==> config.mk <==
export PLATFORM = asap7
export DESIGN_NAME = vga_sync_decoder
export DESIGN_NICKNAME = d
export VERILOG_FILES = /design/src/rtl/vga_dec_pkg.sv /design/src/rtl/vga_sync_edge.sv /design/src/rtl/vga_sync_decoder.sv
export SDC_FILE = /design/constraint.sdc
export NUM_CORES = 1
export LEC_CHECK = 0
export ABC_AREA = 1
export BUFFER_PORTS_ARGS = -buffer_cell BUFx2_ASAP7_75t_R
export CORE_ASPECT_RATIO = 0.8
export CORE_MARGIN = 1
export CORE_UTILIZATION = 30
export CORNER = WC
export CTS_CLUSTER_DIAMETER = 30
export DETAILED_ROUTE_END_ITERATION = 8
export GPL_TIMING_DRIVEN = 0
export PLACE_DENSITY = 0.55
export SLEW_MARGIN = 10
export SYNTH_ARGS = -nofsm -noshare
export SYNTH_HDL_FRONTEND = slang
export SYNTH_SLANG_ARGS = --single-unit
==> constraint.sdc <==
# times in ps, capacitances in fF
create_clock -name clk -period 654 [get_ports clk]
set_clock_uncertainty 5 [all_clocks]
set_input_delay 32.7 -clock clk [delete_from_list [all_inputs] [get_ports clk]]
set_output_delay 32.7 -clock clk [all_outputs]
set_load 1 [all_outputs]
==> src/rtl/vga_dec_pkg.sv <==
// Shared timing defaults, derived line/frame geometry and FSM state type
// for the VGA sync decoder.
package vga_dec_pkg;

    localparam int DEF_H_ACTIVE    = 640;
    localparam int DEF_H_FP        = 16;
    localparam int DEF_H_SYNC      = 96;
    localparam int DEF_H_BP        = 48;
    localparam int DEF_V_ACTIVE    = 480;
    localparam int DEF_V_FP        = 10;
    localparam int DEF_V_SYNC      = 2;
    localparam int DEF_V_BP        = 33;
    localparam bit DEF_SYNC_POL    = 1'b0;
    localparam int DEF_LOCK_FRAMES = 2;

    localparam int DEF_H_TOTAL     = DEF_H_SYNC + DEF_H_BP + DEF_H_ACTIVE + DEF_H_FP;
    localparam int DEF_V_TOTAL     = DEF_V_SYNC + DEF_V_BP + DEF_V_ACTIVE + DEF_V_FP;
    localparam int DEF_H_ACT_START = DEF_H_SYNC + DEF_H_BP;
    localparam int DEF_H_ACT_END   = DEF_H_ACT_START + DEF_H_ACTIVE - 1;
    localparam int DEF_V_ACT_START = DEF_V_SYNC + DEF_V_BP;
    localparam int DEF_V_ACT_END   = DEF_V_ACT_START + DEF_V_ACTIVE - 1;

    typedef enum logic [1:0] {SEARCH, CHECK, LOCKED} dec_state_t;

    function automatic logic [15:0] sat_inc16(input logic [15:0] v);
        return (v == 16'hFFFF) ? v : v + 16'd1;
    endfunction

endpackage

==> src/rtl/vga_sync_edge.sv <==
// Registered sync sample plus polarity-aware assertion-edge detect,
// advanced only on pixel-enable cycles.
module vga_sync_edge #(
    parameter bit SYNC_POL = 1'b0
) (
    input  logic clk,
    input  logic reset,
    input  logic pix_en,
    input  logic sync,
    output logic assert_edge
);

    logic prev;

    // NOTE: history resets to the deasserted level so a sync that is already
    // asserted when reset releases still produces exactly one edge.
    always_ff @(posedge clk) begin
        if (reset)
            prev <= ~SYNC_POL;
        else if (pix_en)
            prev <= sync;
    end

    assign assert_edge = pix_en && (sync == SYNC_POL) && (prev != SYNC_POL);

endmodule

==> src/rtl/vga_sync_decoder.sv <==
// Recovers pixel coordinates, active-video and lock from an Hsynq/Vsynq pair.
// Define VGA_DEC_MEASURE_EN to add measured line/frame lengths and an error counter.
module vga_sync_decoder
    import vga_dec_pkg::*;
#(
    parameter int H_ACTIVE    = DEF_H_ACTIVE,
    parameter int H_FP        = DEF_H_FP,
    parameter int H_SYNC      = DEF_H_SYNC,
    parameter int H_BP        = DEF_H_BP,
    parameter int V_ACTIVE    = DEF_V_ACTIVE,
    parameter int V_FP        = DEF_V_FP,
    parameter int V_SYNC      = DEF_V_SYNC,
    parameter int V_BP        = DEF_V_BP,
    parameter bit SYNC_POL    = DEF_SYNC_POL,
    parameter int LOCK_FRAMES = DEF_LOCK_FRAMES
) (
    input  logic        clk,
    input  logic        reset,
    input  logic        pix_en,
    input  logic        Hsynq,
    input  logic        Vsynq,
    output logic [15:0] x,
    output logic [15:0] y,
    output logic        active,
    output logic        frame_start,
    output logic        locked,
    output logic        sync_err
`ifdef VGA_DEC_MEASURE_EN
    ,
    output logic [15:0] h_total_meas,
    output logic [15:0] v_total_meas,
    output logic [7:0]  err_count
`endif
);

    localparam logic [16:0] H_TOTAL     = 17'(H_SYNC + H_BP + H_ACTIVE + H_FP);
    localparam logic [16:0] V_TOTAL     = 17'(V_SYNC + V_BP + V_ACTIVE + V_FP);
    localparam logic [15:0] H_ACT_START = 16'(H_SYNC + H_BP);
    localparam logic [15:0] H_ACT_END   = 16'(H_SYNC + H_BP + H_ACTIVE - 1);
    localparam logic [15:0] V_ACT_START = 16'(V_SYNC + V_BP);
    localparam logic [15:0] V_ACT_END   = 16'(V_SYNC + V_BP + V_ACTIVE - 1);
    localparam logic [3:0]  LOCK_N      = 4'(LOCK_FRAMES);

    dec_state_t  state, state_nxt;
    logic [15:0] h_cnt, v_cnt, h_cnt_nxt, v_cnt_nxt;
    logic [3:0]  good_cnt, good_cnt_nxt;
    logic        h_seen, h_seen_nxt;
    logic        h_edge, v_edge;
    logic        line_bad, frame_bad, err_nxt, locked_nxt, in_active;

    vga_sync_edge #(.SYNC_POL(SYNC_POL)) u_h_edge (
        .clk(clk), .reset(reset), .pix_en(pix_en), .sync(Hsynq), .assert_edge(h_edge)
    );

    vga_sync_edge #(.SYNC_POL(SYNC_POL)) u_v_edge (
        .clk(clk), .reset(reset), .pix_en(pix_en), .sync(Vsynq), .assert_edge(v_edge)
    );

    // The first line after reset is partial, so h_seen gates the line check.
    assign line_bad  = h_edge && h_seen && (({1'b0, h_cnt} + 17'd1) != H_TOTAL);
    assign frame_bad = v_edge && (({1'b0, v_cnt} + 17'd1) != V_TOTAL);

    // NOTE: every output of this block gets a default first so no latch is inferred.
    always_comb begin
        h_cnt_nxt    = h_cnt;
        v_cnt_nxt    = v_cnt;
        h_seen_nxt   = h_seen;
        state_nxt    = state;
        good_cnt_nxt = good_cnt;
        err_nxt      = 1'b0;
        if (pix_en) begin
            h_cnt_nxt = h_edge ? 16'd0 : sat_inc16(h_cnt);
            if (v_edge)
                v_cnt_nxt = 16'd0;
            else if (h_edge)
                v_cnt_nxt = sat_inc16(v_cnt);
            if (h_edge)
                h_seen_nxt = 1'b1;
            case (state)
                SEARCH: begin
                    if (v_edge) begin
                        state_nxt    = CHECK;
                        good_cnt_nxt = 4'd0;
                    end
                end
                CHECK: begin
                    if (line_bad || frame_bad) begin
                        state_nxt = SEARCH;
                        err_nxt   = 1'b1;
                    end else if (v_edge) begin
                        good_cnt_nxt = good_cnt + 4'd1;
                        if (good_cnt + 4'd1 == LOCK_N)
                            state_nxt = LOCKED;
                    end
                end
                LOCKED: begin
                    if (line_bad || frame_bad || (!h_edge && h_cnt == 16'hFFFF)) begin
                        state_nxt = SEARCH;
                        err_nxt   = 1'b1;
                    end
                end
                default: state_nxt = SEARCH;
            endcase
        end
    end

    assign locked_nxt = (state_nxt == LOCKED);
    assign in_active  = locked_nxt
                     && (h_cnt_nxt >= H_ACT_START) && (h_cnt_nxt <= H_ACT_END)
                     && (v_cnt_nxt >= V_ACT_START) && (v_cnt_nxt <= V_ACT_END);

    always_ff @(posedge clk) begin
        if (reset) begin
            state       <= SEARCH;
            h_cnt       <= 16'd0;
            v_cnt       <= 16'd0;
            good_cnt    <= 4'd0;
            h_seen      <= 1'b0;
            x           <= 16'd0;
            y           <= 16'd0;
            active      <= 1'b0;
            locked      <= 1'b0;
            frame_start <= 1'b0;
            sync_err    <= 1'b0;
        end else begin
            state       <= state_nxt;
            h_cnt       <= h_cnt_nxt;
            v_cnt       <= v_cnt_nxt;
            good_cnt    <= good_cnt_nxt;
            h_seen      <= h_seen_nxt;
            frame_start <= v_edge;
            sync_err    <= err_nxt;
            if (pix_en) begin
                locked <= locked_nxt;
                active <= in_active;
                x      <= in_active ? h_cnt_nxt - H_ACT_START : 16'd0;
                y      <= in_active ? v_cnt_nxt - V_ACT_START : 16'd0;
            end
        end
    end

`ifdef VGA_DEC_MEASURE_EN
    always_ff @(posedge clk) begin
        if (reset) begin
            h_total_meas <= 16'd0;
            v_total_meas <= 16'd0;
            err_count    <= 8'd0;
        end else begin
            if (h_edge)
                h_total_meas <= h_cnt + 16'd1;
            if (v_edge)
                v_total_meas <= v_cnt + 16'd1;
            if (err_nxt && err_count != 8'hFF)
                err_count <= err_count + 8'd1;
        end
    end
`endif

endmodule
After elaboration in Yosys (flattened, before gate mapping):

Index checks and enable logic that the tools add are counted.

* flip-flop bits (word level): 77
* word-level logic and storage cells: 81

* add/sub/neg operators: 7
* magnitude comparators: 4
* equality and inequality tests: 11
* mux-type cells: 23
* bitwise operators: 3
* reduce and logical (&&, ||, !) cells: 20

Operators by type and width (number)
* $mux W16: 9
* $add A16 B1 Y17 const B: 2
* $ne A17 B10 Y1 const B: 2
* $add A16 B1 Y16 const B: 2
* $eq A16 B16 Y1 const B: 2
* $le A16 B10 Y1 const B: 2
* $ge A16 B6 Y1 const B: 1
* $ge A16 B8 Y1 const B: 1
* $sub A16 B6 Y16 const B: 1
* $sub A16 B8 Y16 const B: 1
* $logic_and A1 B1 Y1: 12
* $mux W2: 6
* $mux W4: 3
* $pmux W4 S2: 1
* $ne A2 B2 Y1 const B: 3
* $pmux W2 S3: 1
* $reduce_and A5 Y1: 1
* $add A4 B1 Y4 const B: 1
* $eq A2 B2 Y1 const B: 2
* $eq A4 B2 Y1 const B: 1
* $not A1 Y1: 3
* $eq A2 B1 Y1 const B: 1
* $logic_not A2 Y1: 1
* $logic_or A1 B1 Y1: 2
* 6 further kinds: 7

Longest topological paths before layout:

Gate-level depths: netlist of run 1.

* depth in word-level cells: 16
* mapped depth: 17

Cells and area by module:

Synthesis of run 1 repeated with hierarchy kept, for this count alone.

* cells, all modules: 628
* area total of the unflattened synthesis: 71.398 um^2

Modules (own cells, without submodules)
* vga_sync_decoder: instances 1, cells each 612, area an instance 69.503 um^2, seq. area each 18.079 um^2
* vga_sync_edge: instances 2, cells each 8, area an instance 0.948 um^2, seq. area each 0.292 um^2

Worst setup path after synthesis of run 1:

OpenSTA, ideal clock, no wires.

* kind: register to register
* from: reg v_cnt[0]
* to: reg x[5]
* data arrival time: 614.6 ps
* slack: 4.4 ps
* stages on the path, launching flop included: 15
* buffers on the path: 1
* period minus slack after synthesis: 649.6 ps
* cell sequence: DFFHQNx1 -> NOR2x2 -> NAND2x2 -> NOR2x2 -> INVx1 -> NOR2x1 -> XOR2x2 -> NAND3x1 -> OAI21x1 -> NAND2x2 -> OR2x2 -> AOI21x1 -> NAND2x2 -> BUFx6f -> OAI21x1

* word-level cells in the longest chain between the ends: 14
* elaborated cells on any way between the ends: 23
* classes of those cells: add/sub: 2; order compare: 2; eq/ne: 3; mux: 9; reduce/logical: 7

RTL lines
* from (decl): RTL line vga_sync_decoder.sv:45 `logic [15:0] h_cnt, v_cnt, h_cnt_nxt, v_cnt_nxt;`
* from (signal assigned): RTL line vga_sync_decoder.sv:128 `v_cnt <= v_cnt_nxt;`
* $add A16 B1 Y17: RTL line vga_sync_decoder.sv:61 `assign frame_bad = v_edge && (({1'b0, v_cnt} + 17'd1) != V_TOTAL);`
* $ne A17 B10 Y1: RTL line vga_sync_decoder.sv:61
* $logic_and A1 B1 Y1: RTL line vga_sync_decoder.sv:61
* $logic_or A1 B1 Y1: RTL line vga_sync_decoder.sv:87, vga_sync_decoder.sv:97
* $logic_or A1 B1 Y1: RTL line vga_sync_decoder.sv:97 `if (line_bad || frame_bad || (!h_edge && h_cnt == 16'hFFFF)) begin`
* $mux W2: RTL line vga_sync_decoder.sv:97
* $pmux W2 S3: RTL line vga_sync_decoder.sv:79 `case (state)`
* $mux W2: RTL line vga_sync_decoder.sv:71 `if (pix_en) begin`
* $eq A2 B2 Y1: RTL line vga_sync_decoder.sv:107 `assign locked_nxt = (state_nxt == LOCKED);`
* $logic_and A1 B1 Y1 (2 in a row): RTL line vga_sync_decoder.sv:109 `&& (h_cnt_nxt >= H_ACT_START) && (h_cnt_nxt <= H_ACT_END)`
* $logic_and A1 B1 Y1: RTL line vga_sync_decoder.sv:110 `&& (v_cnt_nxt >= V_ACT_START) && (v_cnt_nxt <= V_ACT_END);`
* $logic_and A1 B1 Y1 *: RTL line vga_sync_decoder.sv:110
* $mux W16 *: RTL line vga_sync_decoder.sv:136 `x <= in_active ? h_cnt_nxt - H_ACT_START : 16'd0;`
* to (signal assigned): RTL line vga_sync_decoder.sv:136
* to (decl): RTL line vga_sync_decoder.sv:22 `output logic [15:0] x,`

Every way passes the cells marked *; elsewhere a longest branch is shown, timed or not.
A chain may end at the register's enable or synchronous reset.

Worst setup path after layout of run 1:

* from: reg v_cnt[5]
* to: reg good_cnt[2]

* word-level cells in the longest chain between the ends: 6

RTL lines
* $add A16 B1 Y17: RTL line vga_sync_decoder.sv:61
* $ne A17 B10 Y1: RTL line vga_sync_decoder.sv:61
* $logic_and A1 B1 Y1: RTL line vga_sync_decoder.sv:61
* $logic_or A1 B1 Y1: RTL line vga_sync_decoder.sv:87 `if (line_bad || frame_bad) begin`
* $ne A2 B2 Y1 (no source line)
* $reduce_and A5 Y1 (no source line)
* to (signal assigned): RTL line vga_sync_decoder.sv:129 `good_cnt <= good_cnt_nxt;`
* to (decl): RTL line vga_sync_decoder.sv:46 `logic [3:0] good_cnt, good_cnt_nxt;`

No other way between the ends.

==> results by group, run 1 <==
Power
  – Pwr dens: 2600 nW/um2
  – Share of power burned in registers: 46.1%
  – Clock power share: 30.0%
  – Net Switching: between 0.00006 and 0.00007 W
  – Cell internal pwr: 0.000140 W
  – LEAKAGE: just over 1000 nW
  – Sw Ratio: about a third
  – Logic pwr share: approximately a quarter
  – Peak VDD IR: a little over 0.9 mV

Placement
  – Final HPWL from detailed placement: between 1000 and 1500 um
  – Input/output buffers: 26
  – RePlAce Congestion: 0.556

Critical path
  – WP data required: 724 ps
  – Slowest Stage Delay on Critical Path: between 100 and 150 ps
  – WS Path Type: reg2reg
  – Critical Path AT: approximately 700 ps
  – Max Fanout on Critical Path: 8
  – Cell repeated most along the worst path: NOR2x1
  – Critical path's slowest cell: DFFHQNx1
  – Crit end category: flip-flop
  – Worst path cell trace: NOR2x1 -> NAND2x1 -> NOR2x2 -> BUFx2 -> AND2x2 -> NOR2x1 -> NOR2x1 -> NAND3x1 -> OAI21x1 -> NAND2x2 -> NAND2x1 -> INVx1 -> NOR2x1 -> NAND2x1 -> XOR2x2 -> AND2x2
  – Startpoint Class: flip-flop

Route
  – Via Count: 5047
  – Vias per std cell: just over 6
  – DRT Pass-1 Iters: 4
  – Number of DRC markers in iteration 0: 43
  – Routed WL: roughly 1500 um
  – Routed Antenna Nets: 0
  – # DRC: 0
  – Routed length per instance: 1.79 um

Clock tree
  – CTS Sinks: 64
  – Inserted Clock Buffers: 9
  – Clock latency at the later pin of the worst-skew pair: around 93 ps
  – CTS tree: built
  – H-tree levels: 3
  – CTS clk-pin slew, worst paths: approximately 37 ps
  – Clock buffer depth: 2
  – CTS root buffer: BUFx4

Global routing
  – Grt ovf: 0
  – Largest net degree at the start of global routing: 13
  – First-pass GRT wire length: 2310 um
  – Vias in the first global route: between 4000 and 5000
  – Total track usage: between 6 and 7%

Logic synthesis
  – Synth unique cells: 32
  – Ys async rst share: 0%
  – Register area share after synthesis: 27.5%
  – Yosys reg bits: 64
  – Mapped Cells: 589
  – Warnings, synthesis: 1
  – Primary FF master, synth: DFFHQNx1
  – Synthesized area: 67.9 um2
  – Avg Inst Size Synth: ~0.12 um2

Final layout
  – Number of fill cells: approximately 1100
  – ANT cells: 0
  – NumNets Final: ~720
  – Share of layout cells above drive strength 1: 33.5%
  – Final Util: a little over a third
  – Area growth, synth to finish: 19.0%

Die
  – Die area: just under 300 um2
  – Site Rows: between 40 and 50
  – # IOs: between 40 and 50
  – Die height: between 15 and 20 um
  – Die W: ~19 um
  – Initial Utilization: 30.6%
  – Core Box Area: around 220 um2

STA
  – Final hold violation count: 0
  – Actual transition at the worst max-transition pin: 111 ps
  – Max frequency: approximately 1600 MHz
  – Slew headroom: 65.2%
  – Final period utilization: about 97%
  – Final min period: about 630 ps
  – Setup TNS: 0 ps
  – Pins Over Slew Limit: 0
  – Final setup fails: 0

Outcome
  – Run status: complete, no violations

Run
  – Maxcap violations: 0

Min path
  – Worst Hold Class: in2reg
-- worst max-delay path: cells and delay by family (launching register included) --
kind                      cells  cell delay (ps)
and+or+nand+nor              12              370
DFF                           1              105
buffers and inverters         2               69
xor gates and xnor gates      1               35
AOI/OAI and AO/OA             1               26
-- flip-flops by register name, indices dropped and copies added (netlist names) --
name           cells
u_h_edge.prev      1
y                  9
good_cnt           4
active             1
h_cnt             16
locked             1
v_cnt             16
h_seen             1
sync_err           1
x                 10
frame_start        1
state              2
u_v_edge.prev      1
-- cell usage after synthesis, types with 4 or more instances --
cell type  number  area share (%)
OAI21x1        45             7.7
NAND3x1        14             3.3
BUFx6f          4            0.86
AO21x1         28             3.6
NOR2x1         89              11
NAND2x2         6             1.3
INVx1          84             5.4
DFFHQNx1       64              27
INVx2           4            0.34
OR2x2           6            0.77
NOR2x2          8             1.7
AND3x1          6            0.77
NAND2x1        76             9.8
AND2x2         33             4.3
XOR2x2         11             2.6
OR4x1           5            0.75
XNOR2x2         6             1.4
AOI21x1        41             7.0
BUFx2          25             2.7
OA21x2         12             1.8
OR3x1           5            0.64
-- path summary, 6_finish.rpt --
check                start  depth (start not counted)       endpoint  slack (ps)
setup / recovery  v_cnt[5]                         16    good_cnt[2]          21
hold / removal      pix_en                          4  u_h_edge.prev          13
setup reg to reg  v_cnt[5]                         16    good_cnt[2]          21
hold reg to reg       x[2]                          1           x[2]          73
-- power groups by stage --
stage / registers, W / logic, W / clock network (W)
5_1_grt: 0.0000967 / 0.0000526 / 0.0000678
6_report: 0.0000967 / 0.0000500 / 0.0000629
4_1_cts: 0.0000967 / 0.0000473 / 0.0000643
3_5_place_dp: 0.000101 / 0.0000444 / 0
3_3_place_gp: 0.000101 / 0.0000441 / 0
2_1_floorplan: 0.000101 / 0.0000390 / 0
-- layer usage --
layer  track usage [%]  vias to the layer above  wire length [um]
M4                1.78                       36                91
M2                15.0                     2740               650
M5                1.39                        0                34
M3                11.8                      195               688
M6                   0                        0                 0
M7                   0                        -                 0
M1                   -                     2076                 -
-- cell usage in the layout (no fill, tap or decap), types with 10 or more instances in the layout --
cell      netlist  layout
OA21x2         12      12
INVx1          84      83
OAI21x1        45      45
AO21x1         28      28
NAND3x1        14      14
NAND2x1        76      75
AND2x2         33      33
AOI21x1        41      41
XOR2x2         11      11
NOR2x1         89      88
BUFx2          25     116
DFFHQNx1       64      64
TIELOx1         1      13
NOR2x2          8      10
-- kinds of logic after synthesis --
group,synth area share (%)
and+or+nand+nor,36.9
AOI/OAI and AO/OA,22.2
buffers and inverters,9.30
DFF,27.5
xor gates and xnor gates,4.02
other,0.0644
-- stage by stage --
step	instances	power [W]	area, um2	hold WS [ps]	setup WS [ps]
finish	817	0.000210	80.8	12.7	20.6
global route	817	0.000217	80.8	12.6	-2.69
CTS	778	0.000208	77.6	3.61	1.39
detailed placement	725	0.000145	73.1	73.3	-71.6
global placement	725	0.000145	73.1	71.9	-61.5
floorplan	601	0.000140	68.4	46.5	4.40
-- layout make-up --
type                    count  area [um2]  area share, %
well taps                  98        2.86           3.54
tie cells                  13       0.569          0.704
inverters                  88        3.92           4.85
repair buffers            101        7.67           9.49
clock buffers              10        1.04           1.28
clock inverters             6       0.525          0.650
plain buffers              29        2.42           3.00
multi-input cells         408        43.1           53.4
flip-flops and latches     64        18.7           23.1
-- timing repair --
action / in CTS / in global routing
setup buffers: 30 / 39
hold endpoints to repair: 9 / 0
pin swaps: 8 / 18
cloned: 1 / 0
resized for setup: 2 / 6
endpoints found under the setup margin: 24 / 19
hold buffers: 6 / 0
Note: power is estimated with default switching activity, not from simulation.
==> run 2, diff against run 1 <==
Settings changed: PLACE_DENSITY 0.55 to 0.54.
Clock period 654 ps to 715 ps, I/O delays scaled along.
==> results by group, run 2 (same netlist as run 1, synthesis figures left out) <==
Clock tree
  – Clock latency at the later pin of the worst-skew pair: 92 ps (was 93 ps)
  – CTS tree: built (unchanged)
  – H-tree levels: 3 (unchanged)
  – CTS root buffer: BUFx4 (unchanged)
  – CTS Sinks: 64 (unchanged)
  – CTS clk-pin slew, worst paths: 31 ps (was 37 ps)
  – Clock buffer depth: 2 (unchanged)
  – Inserted Clock Buffers: 9 (unchanged)

Min path
  – Worst Hold Class: in2reg (unchanged)
  – Hold EP: u_h_edge.prev (unchanged)
  – Hold path start: Hsynq (was pix_en)
  – Hold-critical path depth: 4 (unchanged)

Die
  – Initial Utilization: 30.6% (unchanged)
  – Site Rows: 49 (unchanged)
  – Core Box Area: 221 um2 (unchanged)
  – Die height: 15.5 um (unchanged)
  – Die area: 291 um2 (unchanged)
  – Die W: 18.8 um (unchanged)
  – # IOs: 41 (unchanged)

Critical path
  – Startpoint Class: flip-flop (unchanged)
  – Critical path's slowest cell: DFFHQNx1 (unchanged)
  – FF-to-FF End: y[5] (was good_cnt[2])
  – Slowest Stage Delay on Critical Path: 104 ps (was 105 ps)
  – Reg2reg path depth: 15 (was 16)
  – WS Path Type: reg2reg (unchanged)
  – CP bufs+invs: 3 (was 2)
  – CP top delay family: simple AND/OR/NAND/NOR gates (unchanged)
  – Flop2flop setup slack: 26 ps (was 21 ps)
  – Critical Path AT: 769 ps (was 703 ps)
  – Worst path cell trace: NOR2x2 -> NAND2x2 -> NOR2x2 -> BUFx6f -> AOI21x1 -> BUFx2 -> NAND2x1 -> AND2x2 -> OAI21x1 -> NAND3x2 -> NAND3x1 -> NOR3x2 -> NAND2x2 -> BUFx6f -> OAI21x1 (was NOR2x1 -> NAND2x1 -> NOR2x2 -> BUFx2 -> AND2x2 -> NOR2x1 -> NOR2x1 -> NAND3x1 -> OAI21x1 -> NAND2x2 -> NAND2x1 -> INVx1 -> NOR2x1 -> NAND2x1 -> XOR2x2 -> AND2x2)
  – Reg2reg start: h_cnt[0] (was v_cnt[5])
  – WP data required: 795 ps (was 724 ps)
  – Max Fanout on Critical Path: 10 (was 8)
  – Crit end category: flip-flop (unchanged)

Route
  – Routed wl M3: 634 um (was 688 um)
  – DRT Pass-1 Iters: 3 (was 4)
  – M4 routed WL: 92 um (was 91 um)
  – Via Count: 4855 (was 5047)
  – # DRC: 0 (unchanged)
  – M2 wire length: 679 um (was 650 um)
  – Vias per std cell: 6.31 (was 6.18)
  – Routed WL: 1430 um (was 1460 um)
  – Number of DRC markers in iteration 0: 68 (was 43)
  – Routed Antenna Nets: 0 (unchanged)
  – Routed length per instance: 1.86 um (was 1.79 um)

Power
  – Share of power burned in registers: 45.7% (was 46.1%)
  – LEAKAGE: 959 nW (was 1040 nW)
  – Logic pwr share: 21.7% (was 23.9%)
  – Cell internal pwr: 0.000136 W (was 0.000140 W)
  – Peak VDD IR: 0.725 mV (was 0.930 mV)
  – Pwr dens: 2530 nW/um2 (was 2600 nW/um2)
  – Net Switching: 0.0000579 W (was 0.0000685 W)
  – Sw Ratio: 29.7% (was 32.7%)
  – Clock power share: 32.6% (was 30.0%)

STA
  – Final period utilization: 96.4% (was 96.9%)
  – Slew headroom: 62.0% (was 65.2%)
  – Actual transition at the worst max-transition pin: 122 ps (was 111 ps)
  – Final hold violation count: 0 (unchanged)
  – Final min period: 689 ps (was 633 ps)
  – Max frequency: 1450 MHz (was 1580 MHz)
  – Final setup fails: 0 (unchanged)
  – Pins Over Slew Limit: 0 (unchanged)

Final layout
  – Most frequent cells in the layout: NOR2x1 (89), INVx1 (84), NAND2x1 (76), BUFx2 (76), DFFHQNx1 (64) (was BUFx2 (116), NOR2x1 (88), INVx1 (83))
  – Area of the multi-input gates: 42.9 um2 (was 43.1 um2)
  – Commonest non-fill, non-tap cell in the layout: NOR2x1 (was BUFx2)
  – Seq. cell area: 18.7 um2 (unchanged)
  – Finished Cell Area: 77.1 um2 (was 80.8 um2)
  – ANT cells: 0 (unchanged)
  – Largest regs: h_cnt x16, v_cnt x16, x x10 (unchanged)
  – NumNets Final: 671 (was 719)
  – Non-filler instance count after layout: 769 (was 817)
  – Number of fill cells: 1094 (was 1105)
  – Share of layout cells above drive strength 1: 28.3% (was 33.5%)
  – Area growth, synth to finish: 13.6% (was 19.0%)

Placement
  – RePlAce Congestion: 0.559 (was 0.556)
  – Dpl cells: 725 (unchanged)
  – Final HPWL from detailed placement: 1120 um (about the same)
  – Placed inst area: 73.1 um2 (unchanged)
  – Input/output buffers: 26 (unchanged)

Global routing
  – Total track usage: 6.06% (was 6.18%)
  – Grt ovf: 0 (unchanged)
  – Vias in the first global route: 4439 (was 4717)
  – First-pass GRT wire length: 2260 um (was 2310 um)
  – Largest net degree at the start of global routing: 11 (was 13)

Outcome
  – Run status: complete, no violations (unchanged)

Run
  – Maxcap violations: 0 (unchanged)
## run 2: cell types whose count changed in the layout (fill, tap and decap cells not counted), moves of 2 or more
cell    delta
BUFx6f     -2
INVx3      -2
INVx5      -3
BUFx3      -3
BUFx2     -40
BUFx10     +2
NOR2x2     -2
## run 2: how the worst max path moves through the flow
stage | depth (start not counted) | slack (ps) | endpoint | startpoint
after global routing | 15 | -2 | y[5] | v_cnt[1]
final | 15 | 26 | y[5] | h_cnt[0]
after CTS | 15 | 2 | y[3] | v_cnt[1]
after detailed placement | 13 | -10 | y[8] | h_cnt[0]
after floorplan | 14 | 65 | x[5] | v_cnt[0]
after global placement | 14 | -0.6 | y[4] | v_cnt[0]
## run 2: worst reg2reg max path, stage delays in order, from the launching register on
cell and delay [ps]:
DFFHQNx1 104, NOR2x2 41, NAND2x2 52, NOR2x2 50, BUFx6f 40, AOI21x1 34
BUFx2 56, NAND2x1 22, AND2x2 40, OAI21x1 43, NAND3x2 30, NAND3x1 42
NOR3x2 34, NAND2x2 26, BUFx6f 43, OAI21x1 21
## run 2: power groups by stage
| stage | Clock [W] | Sequential [W] | Combinational, W |
|---|---|---|---|
| final | 0.0000635 | 0.0000891 | 0.0000424 |
| after detailed placement | 0 | 0.0000925 | 0.0000408 |
| after global placement | 0 | 0.0000925 | 0.0000405 |
| after CTS | 0.0000649 | 0.0000892 | 0.0000415 |
| after global routing | 0.0000677 | 0.0000891 | 0.0000446 |
| after floorplan | 0 | 0.0000922 | 0.0000358 |
## run 2: metrics by stage
step	setup slack (ps)	hold WS (ps)	TNS [ps]	total power (W)	utilization (%)
CTS	2.07	5.69	0	0.000196	34.0
floorplan	65.4	49.5	0	0.000128	-
global placement	-0.589	72.0	-3.70	0.000133	33.0
global route	-1.97	8.95	-3.69	0.000201	34.8
finish	26.0	8.05	0	0.000195	34.8
detailed placement	-10.5	71.8	-96.0	0.000133	33.0
## run 2: routing by layer
metal	GRT usage (%)	share of wire, %
M3	11.0	44
M5	1.21	1.8
M2	15.4	47
M7	0	0
M6	0	0
M4	1.93	6.4
## run 2: repair_timing
| item | CTS | global route |
|---|---|---|
| endpoints found under the setup margin | 10 | 14 |
| hold endpoints to repair | 3 | 0 |
| setup buffers | 2 | 22 |
| gates resized for setup | 0 | 1 |
| hold buffers | 4 | 0 |
| pin swaps | 1 | 5 |
## run 2: final cells by class
cell class                 instances  area share (%)
buffer                            29            3.12
clock buffer                      15            2.21
clock inverter                     1          0.0945
inverter                          88            5.07
multi-input combinational        407            55.6
sequential                        64            24.2
tap                               98            3.71
tie                               13           0.737
timing repair buffer              54            5.28
==> run 3, diff against run 2 <==
Settings changed: CELL_PAD_IN_SITES_DETAIL_PLACEMENT from default to 1, CELL_PAD_IN_SITES_GLOBAL_PLACEMENT from default to 1, PLACE_DENSITY 0.54 to 0.63.
==> results by group, run 3 (same netlist as run 1, synthesis figures left out) <==
STA
  – Final setup margin: 35.4 ps (was 26.0 ps)
  – Pins Over Slew Limit: 0 (unchanged)
  – Unrepaired setup endpoints after global routing: no
  – Max frequency: 1470 MHz (was 1450 MHz)
  – Final hold violation count: 0 (unchanged)
  – Final setup fails: 0 (unchanged)
  – Final min period: 680 ps (was 689 ps)
  – Actual transition at the worst max-transition pin: 115 ps (was 122 ps)
  – Final period utilization: 95.1% (was 96.4%)
  – Slew headroom: 64.2% (was 62.0%)

Critical path
  – Worst path cell trace: NOR2x2 -> NAND2x2 -> NOR2x2 -> AOI21x1 -> BUFx6f -> AOI21x1 -> NOR2x2 -> NAND3x2 -> AOI21x1 -> NAND2x1 -> OAI21x1 -> NOR2x2 -> NAND2x1 -> OAI22x1 (was NOR2x2 -> NAND2x2 -> NOR2x2 -> BUFx6f -> AOI21x1 -> BUFx2 -> NAND2x1 -> AND2x2 -> OAI21x1 -> NAND3x2 -> NAND3x1 -> NOR3x2 -> NAND2x2 -> BUFx6f -> OAI21x1)
  – CP bufs+invs: 1 (was 3)
  – CP top delay family: simple AND/OR/NAND/NOR gates (unchanged)
  – Crit end category: flip-flop (unchanged)
  – Startpoint Class: flip-flop (unchanged)
  – Critical Path AT: 742 ps (was 769 ps)
  – Critical path's slowest cell: DFFHQNx1 (unchanged)
  – WP data required: 777 ps (was 795 ps)
  – Cell repeated most along the worst path: NOR2x2
  – Max Fanout on Critical Path: 10 (unchanged)
  – Slowest Stage Delay on Critical Path: 109 ps (was 104 ps)
  – WS Path Type: reg2reg (unchanged)

Route
  – # DRC: 0 (unchanged)
  – Number of DRC markers in iteration 0: 73 (was 68)
  – Routed length per instance: 1.94 um (was 1.86 um)
  – Vias per std cell: 6.24 (was 6.31)
  – Via Count: 4790 (was 4855)
  – Routed Antenna Nets: 0 (unchanged)
  – DRT Pass-1 Iters: 3 (unchanged)
  – Routed WL: 1490 um (was 1430 um)

Final layout
  – Non-filler instance count after layout: 768 (was 769)
  – Area growth, synth to finish: 13.8% (was 13.6%)
  – Most frequent cells in the layout: NOR2x1 (89), INVx1 (84), BUFx2 (77) (was NOR2x1 (89), INVx1 (84), NAND2x1 (76), BUFx2 (76), DFFHQNx1 (64))
  – Share of layout cells above drive strength 1: 28.2% (was 28.3%)
  – Commonest non-fill, non-tap cell in the layout: NOR2x1 (unchanged)
  – Largest regs: h_cnt x16, v_cnt x16, x x10 (unchanged)
  – ANT cells: 0 (unchanged)
  – NumNets Final: 670 (was 671)

Clock tree
  – Inserted Clock Buffers: 9 (unchanged)
  – Clock latency at the later pin of the worst-skew pair: 94 ps (was 92 ps)
  – CTS root buffer: BUFx4 (unchanged)
  – CTS Sinks: 64 (unchanged)
  – H-tree levels: 3 (unchanged)
  – Clock buffer depth: 2 (unchanged)
  – CTS tree: built (unchanged)
  – CTS clk-pin slew, worst paths: 36 ps (was 31 ps)

Placement
  – Input/output buffers: 26 (unchanged)
  – RePlAce Congestion: 0.543 (was 0.559)
  – Dpl cells: 725 (unchanged)
  – Final HPWL from detailed placement: 1200 um (was 1120 um)
  – Worst slack, placed: -10.6 ps (was -10.5 ps)

Power
  – Peak VDD IR: 0.791 mV (was 0.725 mV)
  – LEAKAGE: 957 nW (was 959 nW)
  – Final Power: 0.000203 W (was 0.000195 W)
  – Pwr dens: 2630 nW/um2 (was 2530 nW/um2)

Die
  – Initial Utilization: 30.6% (unchanged)
  – Die W: 18.8 um (unchanged)
  – Die area: 291 um2 (unchanged)
  – # IOs: 41 (unchanged)
  – Core Box Area: 221 um2 (unchanged)
  – Site Rows: 49 (unchanged)
  – Die height: 15.5 um (unchanged)

Global routing
  – Vias in the first global route: 4680 (was 4439)
  – Total track usage: 6.34% (was 6.06%)
  – Grt ovf: 0 (unchanged)
  – Largest net degree at the start of global routing: 12 (was 11)
  – First-pass GRT wire length: 2340 um (was 2260 um)

Outcome
  – Run status: complete, no violations (unchanged)

Min path
  – Worst Hold Class: in2reg (unchanged)

Run
  – Maxcap violations: 0 (unchanged)
run 3: cell count changes in the layout (fill, tap and decap cells not counted), sizes merged:
cell | previous run | this run
INV | 89 | 91
BUF | 98 | 95
run 3: metal layers:
metal / track usage [%] / wire length, um / vias to the layer above
M2: 15.6 / 706 / 2664
M5: 1.43 / 31 / 0
M7: 0 / 0 / -
M6: 0 / 0 / 0
M3: 11.9 / 676 / 115
M1: - / - / 1976
M4: 1.93 / 73 / 35
run 3: cell type report:
cell class,count,area (um2)
Clock buffer,13,1.84
Timing Repair Buffer,53,3.89
Tie cell,13,0.569
Buffer,29,2.41
Multi-Input combinational cell,407,42.9
Tap cell,98,2.86
Inverter,88,3.91
Sequential cell,64,18.7
Fill cell,1360,144
Clock inverter,3,0.219
run 3: worst paths after layout:
check / depth (start not counted) / slack (ps) / endpoint / from
setup / recovery: 14 / 35 / x[2] / v_cnt[1]
setup reg to reg: 14 / 35 / x[2] / v_cnt[1]
hold / removal: 4 / 8 / u_h_edge.prev / Hsynq
hold reg to reg: 1 / 73 / x[3] / x[3]
run 3: stage by stage:
step	cell area, um2	util (%)	TNS, ps	hold WS, ps
2_1_floorplan	68.4	-	0	49.5
3_3_place_gp	73.1	33.0	0	71.9
6_report	77.2	34.9	0	8.38
3_5_place_dp	73.1	33.0	-99.2	73.0
5_1_grt	77.2	34.9	0	4.53
4_1_cts	75.9	34.3	0	4.26
run 3: report_power, final:
group / leakage, nW / internal [W] / switching (W)
Combinational: 753 / 0.0000167 / 0.0000250
Sequential: 166 / 0.0000862 / 0.00000269
Clock: 37.4 / 0.0000402 / 0.0000316
run 3: repair_timing:
item / in CTS / in global routing
pin swaps: 2 / 4
gates resized for setup: 0 / 1
setup endpoints to repair: 12 / 14
hold buffers: 5 / 0
gates cloned: 0 / 0
setup buffers: 4 / 18
hold endpoints to repair: 4 / 0
run 3: worst reg2reg max path: stages, from the launching register on:
cell,delay [ps]
DFFHQNx1,109
NOR2x2,44
NAND2x2,38
NOR2x2,40
AOI21x1,46
BUFx6f,53
AOI21x1,40
NOR2x2,37
NAND3x2,38
AOI21x1,32
NAND2x1,37
OAI21x1,31
NOR2x2,37
NAND2x1,37
OAI22x1,29
